<file path="src/rtl/arb_pkg.sv">
// Shared definitions for the round-robin bus arbiter.
//   - FSM state encodings (2-bit; 2'b11 is unused and recovers to IDLE)
//   - Default burst length used when the top-level parameter is not overridden
package arb_pkg;

  // Arbiter states. Kept as plain localparams so older tools and
  // netlist-level debug see stable, known bit patterns.
  localparam logic [1:0] IDLE  = 2'b00;
  localparam logic [1:0] GNT_A = 2'b01;
  localparam logic [1:0] GNT_B = 2'b10;

  // Default maximum consecutive grant cycles per requester.
  localparam int ARB_BURST_DEFAULT = 4;

endpackage

</file>
<file path="src/rtl/burst_counter.sv">
// Hold counter that measures how long the current owner has held the bus.
// Ports:
//   clk      : rising-edge clock
//   rst      : synchronous active-high reset (clears the count)
//   i_clr    : synchronous clear, wins over increment
//   i_inc    : advance the count by one
//   o_expire : count has reached BURST-1, i.e. this is the owner's last cycle
module burst_counter #(
  parameter int BURST = 4,
  parameter int CW    = 4
) (
  input  logic clk,
  input  logic rst,
  input  logic i_clr,
  input  logic i_inc,
  output logic o_expire
);

  localparam logic [CW-1:0] LIMIT = CW'(BURST - 1);

  logic [CW-1:0] r_cnt;

  // The count saturates at LIMIT rather than wrapping; the arbiter always
  // clears or re-grants on expiry, so saturation is only a safety net.
  always_ff @(posedge clk) begin
    if (rst || i_clr) begin
      r_cnt <= '0;
    end else if (i_inc && (r_cnt != LIMIT)) begin
      r_cnt <= r_cnt + 1'b1;
    end
  end

  assign o_expire = (r_cnt == LIMIT);

endmodule

</file>
<file path="src/rtl/mux2.sv">
// Two-input WIDTH-bit multiplexer shared by the bus masters.
// Ports:
//   i_a  : data routed to o_y when i_s = 0
//   i_b  : data routed to o_y when i_s = 1
//   i_s  : select
//   o_y  : selected data (purely combinational)
module mux2 #(
  parameter int WIDTH = 8
) (
  input  logic [WIDTH-1:0] i_a,
  input  logic [WIDTH-1:0] i_b,
  input  logic             i_s,
  output logic [WIDTH-1:0] o_y
);

  assign o_y = i_s ? i_b : i_a;

endmodule

</file>
<file path="src/rtl/rr_bus_arbiter.sv">
// Two-requester round-robin arbiter driving the select line of a shared mux.
// Ports:
//   clk, rst       : clock and synchronous active-high reset
//   req_a, req_b   : bus requests from masters A and B
//   data_a, data_b : master data, WIDTH bits each
//   gnt_a, gnt_b   : registered grants, never both high
//   sel            : registered mux select (0 = A, 1 = B), holds while idle
//   q              : shared bus data, combinational through the mux
//   valid          : some master owns the bus this cycle
module rr_bus_arbiter
  import arb_pkg::*;
#(
  parameter int WIDTH = 8,
  parameter int BURST = ARB_BURST_DEFAULT,
  parameter int CW    = 4
) (
  input  logic             clk,
  input  logic             rst,
  input  logic             req_a,
  input  logic             req_b,
  input  logic [WIDTH-1:0] data_a,
  input  logic [WIDTH-1:0] data_b,
  output logic             gnt_a,
  output logic             gnt_b,
  output logic             sel,
  output logic [WIDTH-1:0] q,
  output logic             valid
);

  logic [1:0] r_state;
  logic       r_last;
  logic       r_sel;

  logic [1:0] w_nextState;
  logic       w_nextLast;
  logic       w_nextSel;
  logic       w_cntClr;
  logic       w_cntInc;
  logic       w_expire;

  // Hold counter for the current owner's burst.
  burst_counter #(
    .BURST (BURST),
    .CW    (CW)
  ) u_burstCounter (
    .clk      (clk),
    .rst      (rst),
    .i_clr    (w_cntClr),
    .i_inc    (w_cntInc),
    .o_expire (w_expire)
  );

  // Next-state logic. The counter is cleared on every path except
  // "owner keeps requesting and has budget left", so any fresh grant or
  // re-grant starts from zero. last records who just gave up (or
  // re-earned) the bus, and only matters for ties seen from IDLE.
  always_comb begin
    w_nextState = IDLE;
    w_nextLast  = r_last;
    w_cntClr    = 1'b1;
    w_cntInc    = 1'b0;
    case (r_state)
      IDLE: begin
        if (req_a && req_b) begin
          w_nextState = r_last ? GNT_A : GNT_B;
        end else if (req_a) begin
          w_nextState = GNT_A;
        end else if (req_b) begin
          w_nextState = GNT_B;
        end else begin
          w_nextState = IDLE;
        end
      end
      GNT_A: begin
        if (req_a && !w_expire) begin
          w_nextState = GNT_A;
          w_cntClr    = 1'b0;
          w_cntInc    = 1'b1;
        end else begin
          w_nextLast = 1'b0;
          if (req_b) begin
            w_nextState = GNT_B;
          end else if (req_a) begin
            w_nextState = GNT_A;
          end else begin
            w_nextState = IDLE;
          end
        end
      end
      GNT_B: begin
        if (req_b && !w_expire) begin
          w_nextState = GNT_B;
          w_cntClr    = 1'b0;
          w_cntInc    = 1'b1;
        end else begin
          w_nextLast = 1'b1;
          if (req_a) begin
            w_nextState = GNT_A;
          end else if (req_b) begin
            w_nextState = GNT_B;
          end else begin
            w_nextState = IDLE;
          end
        end
      end
      default: begin
        w_nextState = IDLE;
      end
    endcase
  end

  // The select follows the owner, but keeps its last value while idle so
  // the shared bus does not toggle when nobody is using it.
  always_comb begin
    w_nextSel = r_sel;
    if (w_nextState == GNT_A) begin
      w_nextSel = 1'b0;
    end else if (w_nextState == GNT_B) begin
      w_nextSel = 1'b1;
    end
  end

  // State, priority and select registers. Reset drops any burst in
  // flight immediately and hands the first tie to A.
  always_ff @(posedge clk) begin
    if (rst) begin
      r_state <= IDLE;
      r_last  <= 1'b1;
      r_sel   <= 1'b0;
    end else begin
      r_state <= w_nextState;
      r_last  <= w_nextLast;
      r_sel   <= w_nextSel;
    end
  end

  assign gnt_a = (r_state == GNT_A);
  assign gnt_b = (r_state == GNT_B);
  assign valid = gnt_a | gnt_b;
  assign sel   = r_sel;

  // Shared datapath through the existing mux.
  mux2 #(
    .WIDTH (WIDTH)
  ) u_mux (
    .i_a (data_a),
    .i_b (data_b),
    .i_s (r_sel),
    .o_y (q)
  );

endmodule

</file>
<file path="config.mk">
export PLATFORM = asap7
export DESIGN_NAME = rr_bus_arbiter
export DESIGN_NICKNAME = d
export VERILOG_FILES = /design/src/rtl/arb_pkg.sv /design/src/rtl/burst_counter.sv /design/src/rtl/mux2.sv /design/src/rtl/rr_bus_arbiter.sv
export SDC_FILE = /design/constraint.sdc
export NUM_CORES = 1
export LEC_CHECK = 0
export BUFFER_PORTS_ARGS = -buffer_cell BUFx2_ASAP7_75t_R
export CAP_MARGIN = 20
export CORE_ASPECT_RATIO = 0.8
export CORE_MARGIN = 1.2
export CORE_UTILIZATION = 40
export CORNER = WC
export DETAILED_ROUTE_END_ITERATION = 8
export PLACE_DENSITY = 0.81
export SLEW_MARGIN = 40
export SYNTH_ARGS = -nofsm -noshare
export SYNTH_HDL_FRONTEND = slang
export SYNTH_SLANG_ARGS = --single-unit
</file>
<file path="constraint.sdc">
# times in ps, capacitances in fF
create_clock -name clk -period 515 [get_ports clk]
set_input_delay 51.5 -clock clk [delete_from_list [all_inputs] [get_ports clk]]
set_output_delay 51.5 -clock clk [all_outputs]
set_load 5 [all_outputs]
</file>
---- Word-level counts from Yosys, hierarchy flattened ----
Index checks and enable logic that the tools add are counted.
cells by class
  $add $sub $neg .......................... 1
  equal/unequal tests ..................... 8
  bitwise gates (word level) .............. 1
  multiplexer cells ....................... 19
  reduce and logical (&&, ||, !) cells .... 10
operator list
  operator               number
  $mux W2                7
  $mux W8                1
  $mux W1                7
  $pmux W1 S2            3
  $pmux W2 S3            1
  $add A4 B1 Y4 const B  1
  $eq A2 B1 Y1 const B   2
  $eq A2 B2 Y1 const B   2
  $eq A4 B2 Y1 const B   1
  $logic_and A1 B1 Y1    4
  $ne A2 B2 Y1 const B   2
  $ne A4 B2 Y1 const B   1
  $reduce_and A3 Y1      1
  $logic_not A2 Y1       1
  $reduce_bool A2 Y1     1
  $reduce_or A2 Y1       1
  $logic_not A1 Y1       1
  $logic_or A1 B1 Y1     1
  $or A1 B1 Y1           1
storage, ports and cells
  output and inout port bits .............. 12
  register bits after elaboration ......... 8

---- Depth between registers and ports, before layout ----
Gate-level depths: netlist of run 1.
  word-level depth ........................ 7
  depth in mapped cells ................... 5
  mapped depth without buffers ............ 4

---- Modules after synthesis ----
A second synthesis of run 1 with hierarchy kept.
unflattened totals
  cell total of the unflattened synthesis .. 74
  area, all modules ....................... 9.273 sq um
by module, submodules not included
  module          area an instance (sq um)  cells an instance  instances
  rr_bus_arbiter  4.447                     33                 1
  burst_counter   3.251                     24                 1
  mux2            1.575                     17                 1

---- Worst setup path after synthesis of run 1 ----
Ideal clock, no wire load.
  path kind ............................... register to register
  from .................................... register r_state[0]
  to ...................................... register r_sel (netlist: sel)
  period minus slack after synthesis ...... 285.0 ps
  stages on the path, launching flop included .. 5
  required time ........................... 485.1 ps
  path slack .............................. 230.0 ps
  arrival time ............................ 255.1 ps
  setup time .............................. 29.9 ps
  cell sequence ........................... DFFHQNx1 INVx1 OA211x2 AO211x2 AOI221x1
between the ends
  word-level cells in the longest chain between the ends .. 4
  elaborated cells between the ends (all ways) .. 7
  classes of those cells .................. eq/ne (4); mux (1); reduce/logical (2)
ends and longest elaborated chain
  what                                        line                   source
  start: declaration                          rr_bus_arbiter.sv:30   logic [1:0] r_state;
  start signal: assignment                    rr_bus_arbiter.sv:131  r_state <= w_nextState;
  $eq A2 B2 Y1, or another cell as far along  rr_bus_arbiter.sv:62   case (r_state)
  $pmux W2 S3 *                               rr_bus_arbiter.sv:62
  $eq A2 B1 Y1                                rr_bus_arbiter.sv:116  if (w_nextState == GNT_A) begin
  $reduce_or A2 Y1 (no source line)           -
  end signal: assignment                      rr_bus_arbiter.sv:133  r_sel <= w_nextSel;
  end: declaration                            rr_bus_arbiter.sv:32   logic r_sel;
Mark *: on every way between the ends. The rest lies on a longest branch, timed or not.
A chain may end at the register's enable or synchronous reset.

---- Final worst setup path of run 1 ----
  from .................................... register r_sel (netlist: sel)
  to ...................................... output q[3]
between the ends
  word-level cells in the longest chain between the ends .. 1
ends and longest elaborated chain
  what              line                  source
  $mux W8           mux2.sv:16            assign o_y = i_s ? i_b : i_a;
  end: declaration  rr_bus_arbiter.sv:26  output logic [WIDTH-1:0] q,
Every way passes these cells.

==> results of run 1 <==
worst paths after layout:
check / startpoint / to
worst max register to register: r_state[0]$_SDFF_PP0_ / sel$_SDFFE_PP0P_
worst min-delay path: rst / sel$_SDFFE_PP0P_
worst min register to register: u_burstCounter.r_cnt[2]$_SDFFE_PP0P_ / u_burstCounter.r_cnt[2]$_SDFFE_PP0P_
worst max-delay path: sel$_SDFFE_PP0P_ / q[3]
layout by cell type, fill, tap and decap left out, drive strengths merged, types with 2 or more instances in the layout:
cell	netlist	final
BUF	2	34
AND2	16	16
AO21	10	10
AND3	4	4
DFFHQN	8	8
INV	7	7
NOR2	2	2
OA21	3	3
AO31	2	2
XOR2	3	3
NAND2	3	3
worst reg2reg max path: stages, from the launching register on:
cell and delay (ps):
DFFHQNx1 107, INVx1 47, OA211x2 67, AO211x2 40, AOI221x1 24
sequential cells by signal, indices dropped and copies added (netlist names):
signal / count
u_burstCounter.r_cnt: 4
r_state: 2
r_last: 1
sel: 1
power breakdown:
| group | switching, µW | internal, µW |
|---|---|---|
| Sequential | 1.05 | 15.4 |
| Combinational | 8.03 | 7.72 |
| Clock | 4.96 | 4.63 |
| Total | 14.0 | 27.8 |
layer usage:
layer	vias up	share of wire, %	global-route usage [%]
M1	299	-	-
M3	47	43	8.984
M6	0	0	0
M5	0	13	3.700
M2	343	36	9.446
M7	-	0	0
M4	29	6.8	3.076
through the flow:
step / power, µW / util (%) / setup WS (ps) / area, µm² / std cells
after CTS: 42.16 / 59.95 / 148.7 / 11.50 / 129
after global placement: 32.72 / 58.81 / 212.0 / 11.28 / 126
after floorplan: 28.10 / - / 230.0 / 8.427 / 69
final: 41.93 / 59.95 / 149.1 / 11.50 / 129
after detailed placement: 32.87 / 58.81 / 207.3 / 11.28 / 126
after global routing: 43.59 / 59.95 / 136.0 / 11.50 / 129
kinds of logic after synthesis:
kind of cell           after synthesis
AND/OR/NAND/NOR                     27
AO/OA/AOI/OAI                       22
buffers and inverters                9
flip-flops                           8
XOR/XNOR                             3
area by class of cell:
| type | instances | area, µm² | share of cell area [%] |
|---|---|---|---|
| clock buffers | 3 | 0.2187 | 1.901 |
| inverters | 7 | 0.3208 | 2.788 |
| repair buffers | 31 | 2.260 | 19.65 |
| flip-flops and latches | 8 | 2.333 | 20.28 |
| well taps | 28 | 0.8165 | 7.098 |
| multi-input cells | 52 | 5.555 | 48.29 |
==> out/summary.md, run 1 <==
The count of buffers from port buffering works out to 31. Of the available clock period, the critical path in the final layout requires 71.06%. Setup repair after global routing left no endpoint under its margin. The insertion delay to the later sink of the worst-skew pair is 56 ps, and the biggest cell delay along the critical path is 123 ps. In this run the static leakage power is 0.1332 µW. For the worst hold slack, the log shows 20.08 ps. The initial utilization of the core area, before any placement, comes to 43.92%.

The die outline area was 48.99 µm²; the number of search-and-repair iterations in the first detailed-routing pass was 2. The fraction of synthesized cell area taken by the top area cell type works out to 27.68%. The run gives 2 as the maximum clock path buffer count. Setup violations remaining at the end of the flow were counted as 0. After synthesis, the largest family of logic cells by area is compound AO/OA/AOI/OAI gates. The cell depth of the worst setup path came out at 3. The critical setup path kind is reg -> out. The shortest period the worst path allows was 365.9 ps.

For this block, the via count after detailed routing is 718. The CTS buffer count was 3; the post-synthesis area per instance was 0.1221 µm². The number of global-route vias before repair was 732. At the pin with the least slew margin, the transition time is 111.1 ps.

The run gives 0 as the quantity of hold-fixing buffers added after cts. From left edge to right edge, the die measures 7.531 µm. The logs give 8 for the number of clock sinks seen by CTS and 160.9 µm for the HPWL after detailed placement. TritonCTS built the clock tree.

The run gives 82 µm as the amount of wire on M3 after detailed routing. After Yosys synthesis, XOR and XNOR cells account for 5.709% of the synthesized area. The sum of routed wire segments on M2 came out at 68 µm.

After the last flow step, the layout net total stands at 123. Slowest cell on the critical path: DFFHQNx1. STA puts the critical path data required time at 464 ps. For the largest voltage drop on the vdd net, the log shows 1.680 mV.

Wires add up to 190 µm. Global routing finished with a remaining overflow of 0. Together, buffers and inverters on the worst path number 2. The tools report the fill cell instance count of the final layout as 112. The average wire per cell in the routed design was 1.473 µm; the number of design-rule violations left by the first detailed-router iteration was 21. For flop-to-flop paths, the worst setup slack is 211 ps. The logs give 0 for the DRC violation count after routing and 0 for the remaining number of nets flagged by the antenna check after routing. The tools report the area inside the core boundary as 19.19 µm². The kind of end point of the critical path was an output pin.

Among cell families on the critical path, the largest total delay comes from flip-flops. After clock tree synthesis, the clock-pin slew on the worst setup and hold paths is 26 ps. The most frequent cell after synthesis was AND2x2. From synthesis to final layout, the design area changed by 36.51%. Entering global routing, the biggest net connects 11 pins. When the netlist entered floorplanning its net count stood at 89. Total negative slack: 0 ps. In this run the worst path has a maximum fanout of 10. The overall routing resource usage is 5.065%, and the length of routed M4 wiring is 13 µm. In this run the clock root is driven by a BUFx2. The tools report the final count of hold timing violations as 0. In this run the power density over the cells is 3645 mW/mm². After synthesis the cells add up to 8.427 µm². The H-tree depth reported by CTS was 1; the hold-critical path depth was 2. Final number of max-transition violations: 0.

The class of the tightest hold or removal check is in -> reg. For the relative max-transition margin, the log shows 65.28%. Number of buffers added for setup after CTS: 0. Sequential cells were found to cover 27.68% of the synthesized design area. Kind of launch point of the worst setup path: a flip-flop.

Measured along the y axis, the die boundary spans 6.505 µm. The flow ran to the end, and the final reports show no timing, DRC or antenna violations. Data on the critical path arrives at its endpoint at 314 ps.

Ranked by total cell area, the synthesized netlist is headed by DFFHQNx1, AND2x2, AO21x1. The logs give 14 for the number of core rows and 0.4758 for the final RePlAce weighted congestion. The number of distinct standard cells referenced by the synthesized netlist was 23. The adder and majority cell fraction of the synthesized area is 0%.

Ranked by instance count, the synthesized netlist is headed by AND2x2, AO21x1, DFFHQNx1, INVx1. Summed over all instances, the cell type with the most area after synthesis is DFFHQNx1. On the final layout, the worst clock skew is 4.635 ps. The signal on the critical path passes through INVx2 > AO21x1 > BUFx2. The post-route netlist has 62.38% of its cells at a drive strength greater than 1.

The via count normalized by instance count was 5.566; the post-cts gate resize count was 0. The fmax is 2733 MHz, and the first-pass GRT wire length is 312 µm. Measured in cells, the most critical reg-to-reg path has a length of 4.

Max-cap violations in this run came to 0. The Yosys warning count was 1. The I/O pin total is 32. Counting flops with an async set or reset pin after synthesis yields a share of 0%. The tools report the post-synthesis cell count as 69.

After synthesis the netlist holds a flip-flop and latch count of 8. The number of antenna repair diodes came out at 0. The synthesized-area fraction occupied by and/or/nand/nor cells works out to 28.20%. The share of the synthesized area in compound gates (AO/OA/AOI/OAI) was 32.01%.

For this run, the leading register cell type out of synthesis is DFFHQNx1.
(Power assumes the default switching activity.)
==> run 2, diff against run 1 <==
==> constraint.sdc (replaced) <==
# times in ps, capacitances in fF
create_clock -name clk -period 370 [get_ports clk]
set_input_delay 37 -clock clk [delete_from_list [all_inputs] [get_ports clk]]
set_output_delay 37 -clock clk [all_outputs]
set_load 5 [all_outputs]
==> run 2 against run 1 <==
  * Sequential power increased by 39%
  * Total power up 40%
  * Die area stayed put
  * Critical path depth unchanged
  * Utilization unchanged
  * Flip-flop and latch count unchanged
  * Count of clock-buffer cells in the layout is the same
  * Global-route usage shrank 0.21 points
  * Non-clock buffer count did not move
  * Critical path type unchanged
==> out/summary.md, run 2 (synthesis gave the netlist of run 1 again) <==
The I/O pin total came out at 32 (unchanged). For the setup-violating endpoint count in the final report, the log shows 0 (unchanged). Area inside the core boundary: 19.19 µm² (unchanged). Top register by number of flip-flops: u_burstCounter.r_cnt. The number of search-and-repair iterations in the first detailed-routing pass was 2 (unchanged). The final core area utilization was 59.95% (unchanged); the final RePlAce weighted congestion was 0.4639 (-2.5%).

The die outline width is 7.531 µm (unchanged), and the data required time of the worst path is 333 ps (-131 ps). The count of buffers from port buffering was 31 (unchanged). The worst path needs 352.9 ps of the cycle, external delays included.

The logs give 68 ps (-143 ps) for the reg2reg setup slack and 11 (unchanged) for the largest net degree at the start of global routing. The run gives 0 (unchanged) as the post-cts gate resize count. The run gives 4.215 ps (-0.4209 ps) as the clock skew. The tools report the die outline area as 48.99 µm² (unchanged). For the total of max-cap violations, the log shows 0 (unchanged). The via count normalized by instance count was 5.705 (+2.5%). In the finished design, the share of the clock period the worst path needs comes to 95.37%.

The largest registers in the layout are u_burstCounter.r_cnt (4), r_state (2). The class of the tightest hold or removal check was in -> reg. The run gives 2834 MHz as the fmax. The run gives 39.0% (-0.3 points) as the sequential cell fraction of total power.

The DRC violation count after routing is 0 (unchanged). H-tree depth reported by CTS: 1 (unchanged). The power per cell area is 5099 mW/mm² (+40%), and the fraction of final layout cells with drive strength greater than 1 is 62.38% (unchanged). The wire length after detailed routing is 189 µm (-0.53%).

The logs give 0 (unchanged) for the number of buffers added for setup after CTS and 0 (unchanged) for the final number of max-transition violations. Clock tree synthesis selected as its root buffer the cell BUFx2. The run gives 4.859% (-0.21 points) as the overall routing resource usage.

Kind of launch point of the worst setup path: a flip-flop. Leaving out fill and tap cells, the most frequent cell in the layout is BUFx2. The total negative slack was 0 ps (unchanged). The vertical die dimension works out to 6.505 µm (unchanged). The relative max-transition margin was 65.42% (+0.15 points); the number of clock sinks seen by CTS was 8 (unchanged). Setup repair after global routing left no endpoint under its margin. Critical setup path kind: reg -> out.

The flow ran to the end, and the final reports show no timing, DRC or antenna violations. The kind of end point of the critical path is an output pin. The logs give 43.92% (unchanged) for the initial standard-cell utilization of the core and 57 ps (about the same) for the insertion delay to the later sink of the worst-skew pair.

The number of nets in the layout came out at 123 (unchanged). The tools report the HPWL after detailed placement as 158.6 µm (-1.4%). The CTS clock-pin slew for the worst setup and hold paths was 27 ps (about the same). The logs give 19.90 µW (+42%) for the switching power and 316 ps (about the same) for the arrival time of data at the critical path endpoint. Flip-flop count of the largest register after layout: 4 (unchanged). The part of the total power dissipated in the clock network is 23.4% (+0.5 points), and the maximum clock path buffer count is 2 (unchanged). The tools report the final count of hold timing violations as 0 (unchanged). The first-pass GRT wire length was 299 µm (-4.2%); the number of core rows was 14 (unchanged).

Top fanout value on the critical path: 10 (unchanged). The average wire per cell in the routed design was 1.465 µm (-0.53%); the global-route congestion overflow total was 0 (unchanged). The CTS buffer count was 3 (unchanged).

The slew at the pin closest to its max-slew limit was 110.6 ps (-0.4679 ps); the quantity of hold-fixing buffers added after cts was 0 (unchanged). The number of global-route vias before repair came out at 702 (-4.1%). The switching part of the total power works out to 33.93% (+0.44 points). The number of antenna repair diodes was 0 (unchanged).

The largest voltage drop on the vdd net came out at 1.516 mV (-9.8%). The remaining number of nets flagged by the antenna check after routing was 0 (unchanged). The part of the power in combinational logic came out at 37.6% (-0.2 points).

In the layout the commonest cells are BUFx2, AND2x2, AO21x1, DFFHQNx1, INVx1. For the internal power contribution, the log shows 38.62 µW (+39%). Total leakage power: 0.1332 µW (unchanged). The via total after detailed routing is 736 (+2.5%).

TritonCTS built the clock tree. Number of design-rule violations left by the first detailed-router iteration: 26 (+24%). The growth of design area from synthesis to finish works out to 36.51% (unchanged).
## run 2: cell counts in the layout (fill, tap and decap cells not counted)
No cell type changed its count.
## run 2: power groups by stage
stage               sequential (µW)  clock, µW  combinational (µW)
finish                         22.9       13.7                22.1
global route                   23.0       14.8                23.0
CTS                            22.9       13.7                22.2
detailed placement             23.5          0                22.2
global placement               23.5          0                22.0
floorplan                      22.7          0                16.3
## run 2: layout make-up
cell class                      count  area (µm²)
Sequential cell                     8       2.333
Timing Repair Buffer               31       2.260
Multi-Input combinational cell     52       5.555
Inverter                            7      0.3208
Clock buffer                        3      0.2187
Tap cell                           28      0.8165
Fill cell                         107       7.684
## run 2: routing by layer
metal	part of all wire (%)	wire length, µm	vias up	track usage (%)
M7	0	0	-	0
M6	0	0	0	0
M5	14	27	0	4.581
M4	7.9	15	31	2.577
M3	42	79	49	7.934
M2	35	67	357	9.306
M1	-	-	299	-
## run 2: worst max-delay path, cell delays in order, from the launching register on
cell	delay [ps]
DFFHQNx1	123
INVx2	48
AO21x1	43
BUFx2	43
## run 2: stage by stage
stage / setup slack [ps] / hold slack [ps] / power [µW] / area [µm²] / cells
after floorplan: 84.96 / 32.08 / 39.07 / 8.427 / 69
after global placement: 70.13 / 68.83 / 45.50 / 11.28 / 126
after detailed placement: 63.70 / 68.28 / 45.70 / 11.28 / 126
after CTS: 17.94 / 4.756 / 58.78 / 11.50 / 129
after global routing: 3.405 / 4.876 / 60.74 / 11.50 / 129
final: 17.14 / 4.153 / 58.66 / 11.50 / 129
## run 2: final timing paths
check                                                             to  cells past startpoint                                  from
worst min register to register  u_burstCounter.r_cnt[2]$_SDFFE_PP0P_                      2  u_burstCounter.r_cnt[2]$_SDFFE_PP0P_
worst max register to register                 r_state[0]$_SDFF_PP0_                      4                 r_state[1]$_SDFF_PP0_
worst min-delay path                                sel$_SDFFE_PP0P_                      2                                   rst
worst max-delay path                                            q[6]                      3                      sel$_SDFFE_PP0P_
==> run 3, diff against run 2 <==
==> constraint.sdc (replaced) <==
# times in ps, capacitances in fF
create_clock -name clk -period 370 [get_ports clk]
set_input_delay 18.5 -clock clk [delete_from_list [all_inputs] [get_ports clk]]
set_output_delay 18.5 -clock clk [all_outputs]
set_load 5 [all_outputs]
==> run 3 against run 2 <==
  * Highest routed layer unchanged
  * Register-to-register slack about the same
  * Critical path type unchanged
  * Wire length unchanged
  * Worst setup slack improved by 18 ps
  * Largest power group unchanged
  * Fmax increased by 5.5%
  * Total power increased by 0.25%
  * Non-clock buffer count increased by 1
  * Utilization increased by 0.38 points
  * Critical endpoint unchanged
==> out/summary.md, run 3 (synthesis gave the netlist of run 1 again) <==
In the layout the commonest cells are BUFx2, AND2x2, AO21x1, DFFHQNx1, INVx1. The via total after detailed routing was 745 (+1.2%). The number of search-and-repair iterations in the first detailed-routing pass is 2 (unchanged), and the slew at the pin closest to its max-slew limit is 110.6 ps (unchanged).

The via count normalized by instance count was 5.731 (+0.44%); the CTS buffer count was 3 (unchanged). The quantity of hold-fixing buffers added after cts is 1 (+1), and the final RePlAce weighted congestion is 0.4639 (unchanged). Setup repair after global routing left no endpoint under its margin. The run gives 65.42% (unchanged) as the relative max-transition margin.

The tools report the area inside the core boundary as 19.19 µm² (unchanged). The clock skew is 4.198 ps (-0.01641 ps), and the share of the cycle needed by the critical path after routing is 90.40% (-5.0 points). The logs give 57 ps (about the same) for the insertion delay to the later sink of the worst-skew pair and 1.517 mV (about the same) for the largest voltage drop on the vdd net.

The tools report the maximum clock path buffer count as 2 (unchanged). The number of nets in the layout is 124 (+0.81%). Leaving out fill and tap cells, the most frequent cell in the layout is BUFx2.

Count of buffers from port buffering: 31 (unchanged). Final count of hold timing violations: 0 (unchanged). The length of routed M4 wiring is 15 µm (unchanged), and the H-tree depth reported by CTS is 1 (unchanged).

The overall routing resource usage was 4.859% (unchanged). Walking the worst path, the cells encountered are INVx2 > AO21x1 > BUFx2. The origin of the worst setup path was sel$_SDFFE_PP0P_. The run gives 158.6 µm (unchanged) as the HPWL after detailed placement.

The number of design-rule violations left by the first detailed-router iteration came out at 25 (-3.8%). The worst setup path is of the reg -> out kind. The tightest min-delay check is of the in -> reg type. In this run the most critical hold path is launched from req_b.

First-pass GRT wire length: 299 µm (unchanged). The DRC violation count after routing is 0 (unchanged), and the biggest cell delay along the critical path is 123 ps (about the same). The remaining number of nets flagged by the antenna check after routing is 0 (unchanged). The kind of cell with the highest combined delay on the critical path was flip-flops. The fmax was 2990 MHz (+5.5%).

TritonCTS built the clock tree. The count of buffering cells on the critical path with inverters included works out to 2 (unchanged). The post-cts gate resize count came out at 0 (unchanged).

The shortest period the worst path allows is 334.5 ps (-18.39 ps), and the number of buffers added for setup after CTS is 0 (unchanged). The fraction of final layout cells with drive strength greater than 1 was 62.75% (+0.37 points). The cell count after placement is 126 (unchanged), and the CTS clock-pin slew for the worst setup and hold paths is 27 ps (about the same). The total leakage power is 0.1341 µW (+0.71%), and the growth of design area from synthesis to finish is 37.37%.

The total of max-cap violations came out at 0 (unchanged). Post-placement cell area: 11.28 µm² (unchanged). The run finished with clean final reports. Vertical die dimension: 6.505 µm (unchanged). The worst hold slack is 7.385 ps (+3.231 ps), and the power per cell area is 5080 mW/mm² (-0.38%). The data required time of the worst path was 352 ps (+18 ps). u_burstCounter.r_cnt holds more flip-flops than any other register.

In this run the critical register-to-register path is captured at r_state[0]$_SDFF_PP0_. The number of clock sinks seen by CTS is 8 (unchanged). The highest layer touched by signal routing is M5. Wire length after detailed routing: 189 µm (unchanged).

The logs give 78 µm (-1.3%) for the amount of wire on M3 after detailed routing and 0 ps (unchanged) for the total negative slack. Reg2reg setup slack: 68 ps (about the same). The top fanout value on the critical path works out to 10 (unchanged). In this run the worst setup path terminates at q[6]. In the final layout, the registers with the most flip-flops are u_burstCounter.r_cnt (4), r_state (2). The number of core rows was 14 (unchanged); the cell depth of the worst setup path was 3 (unchanged). For the number of antenna repair diodes, the log shows 0 (unchanged).

The logs give 0 (unchanged) for the final number of max-transition violations and 11.58 µm² (+0.63%) for the final standard cell area without fillers. The sum of routed wire segments on M2 was 67 µm (unchanged); the flip-flop count of the largest register after layout was 4 (unchanged). The largest net degree at the start of global routing came out at 11 (unchanged). The I/O pin total is 32 (unchanged), and the initial standard-cell utilization of the core is 43.92% (unchanged).

The startpoint identified for the worst register-to-register timing path is r_state[1]$_SDFF_PP0_. Number of cell instances on the worst register-to-register path: 4 (unchanged). STA classifies the critical path startpoint as a flip-flop.

Global-route congestion overflow total: 0 (unchanged). In this run the clock root is driven by a BUFx2. Slowest cell on the critical path: DFFHQNx1.

The number of global-route vias before repair is 705 (+0.43%), and the arrival time of data at the critical path endpoint is 316 ps (about the same). The tools report the setup-violating endpoint count in the final report as 0 (unchanged). The worst setup path is captured at an output pin. The final core area utilization was 60.33% (+0.38 points); the die outline width was 7.531 µm (unchanged).

The logs give 130 (+0.78%) for the non-filler instance count after layout and 48.99 µm² (unchanged) for the die outline area. Average wire per cell in the routed design: 1.454 µm (-0.77%).
## run 3: cell type report
cell class,instances,area (µm²)
clock buffers,3,0.2187
flip-flops and latches,8,2.333
repair buffers,32,2.333
inverters,7,0.3208
fillers,108,7.611
multi-input cells,52,5.555
well taps,28,0.8165
## run 3: tightest hold or removal path, cell delays in order
cell and delay [ps]:
BUFx2 24, AOI21x1 18, AND3x2 26
## run 3: per-stage QoR
stage	total power, µW	worst slack, ps
global placement	45.50	70.13
CTS	58.92	36.44
global route	60.89	21.90
floorplan	39.07	84.96
finish	58.81	35.53
detailed placement	45.70	63.70
## run 3: worst min path at each step
stage                                  to  slack (ps)  cells past startpoint
floorplan           r_state[1]$_SDFF_PP0_          14                      1
global placement    r_state[1]$_SDFF_PP0_          50                      2
detailed placement  r_state[1]$_SDFF_PP0_          50                      2
CTS                 r_state[0]$_SDFF_PP0_           9                      3
global route        r_state[0]$_SDFF_PP0_           7                      3
finish              r_state[0]$_SDFF_PP0_           7                      3
## run 3: per-layer routing
metal	up-vias	GRT usage, %
M5	0	4.581
M7	-	0
M3	51	7.934
M1	301	-
M2	361	9.380
M4	32	2.494
M6	0	0
## run 3: power breakdown
part / internal, µW / total [µW] / switching (µW)
Sequential: 21.4 / 22.9 / 1.42
Combinational: 10.8 / 22.2 / 11.2
Clock: 6.46 / 13.7 / 7.29
Total: 38.7 / 58.8 / 19.9
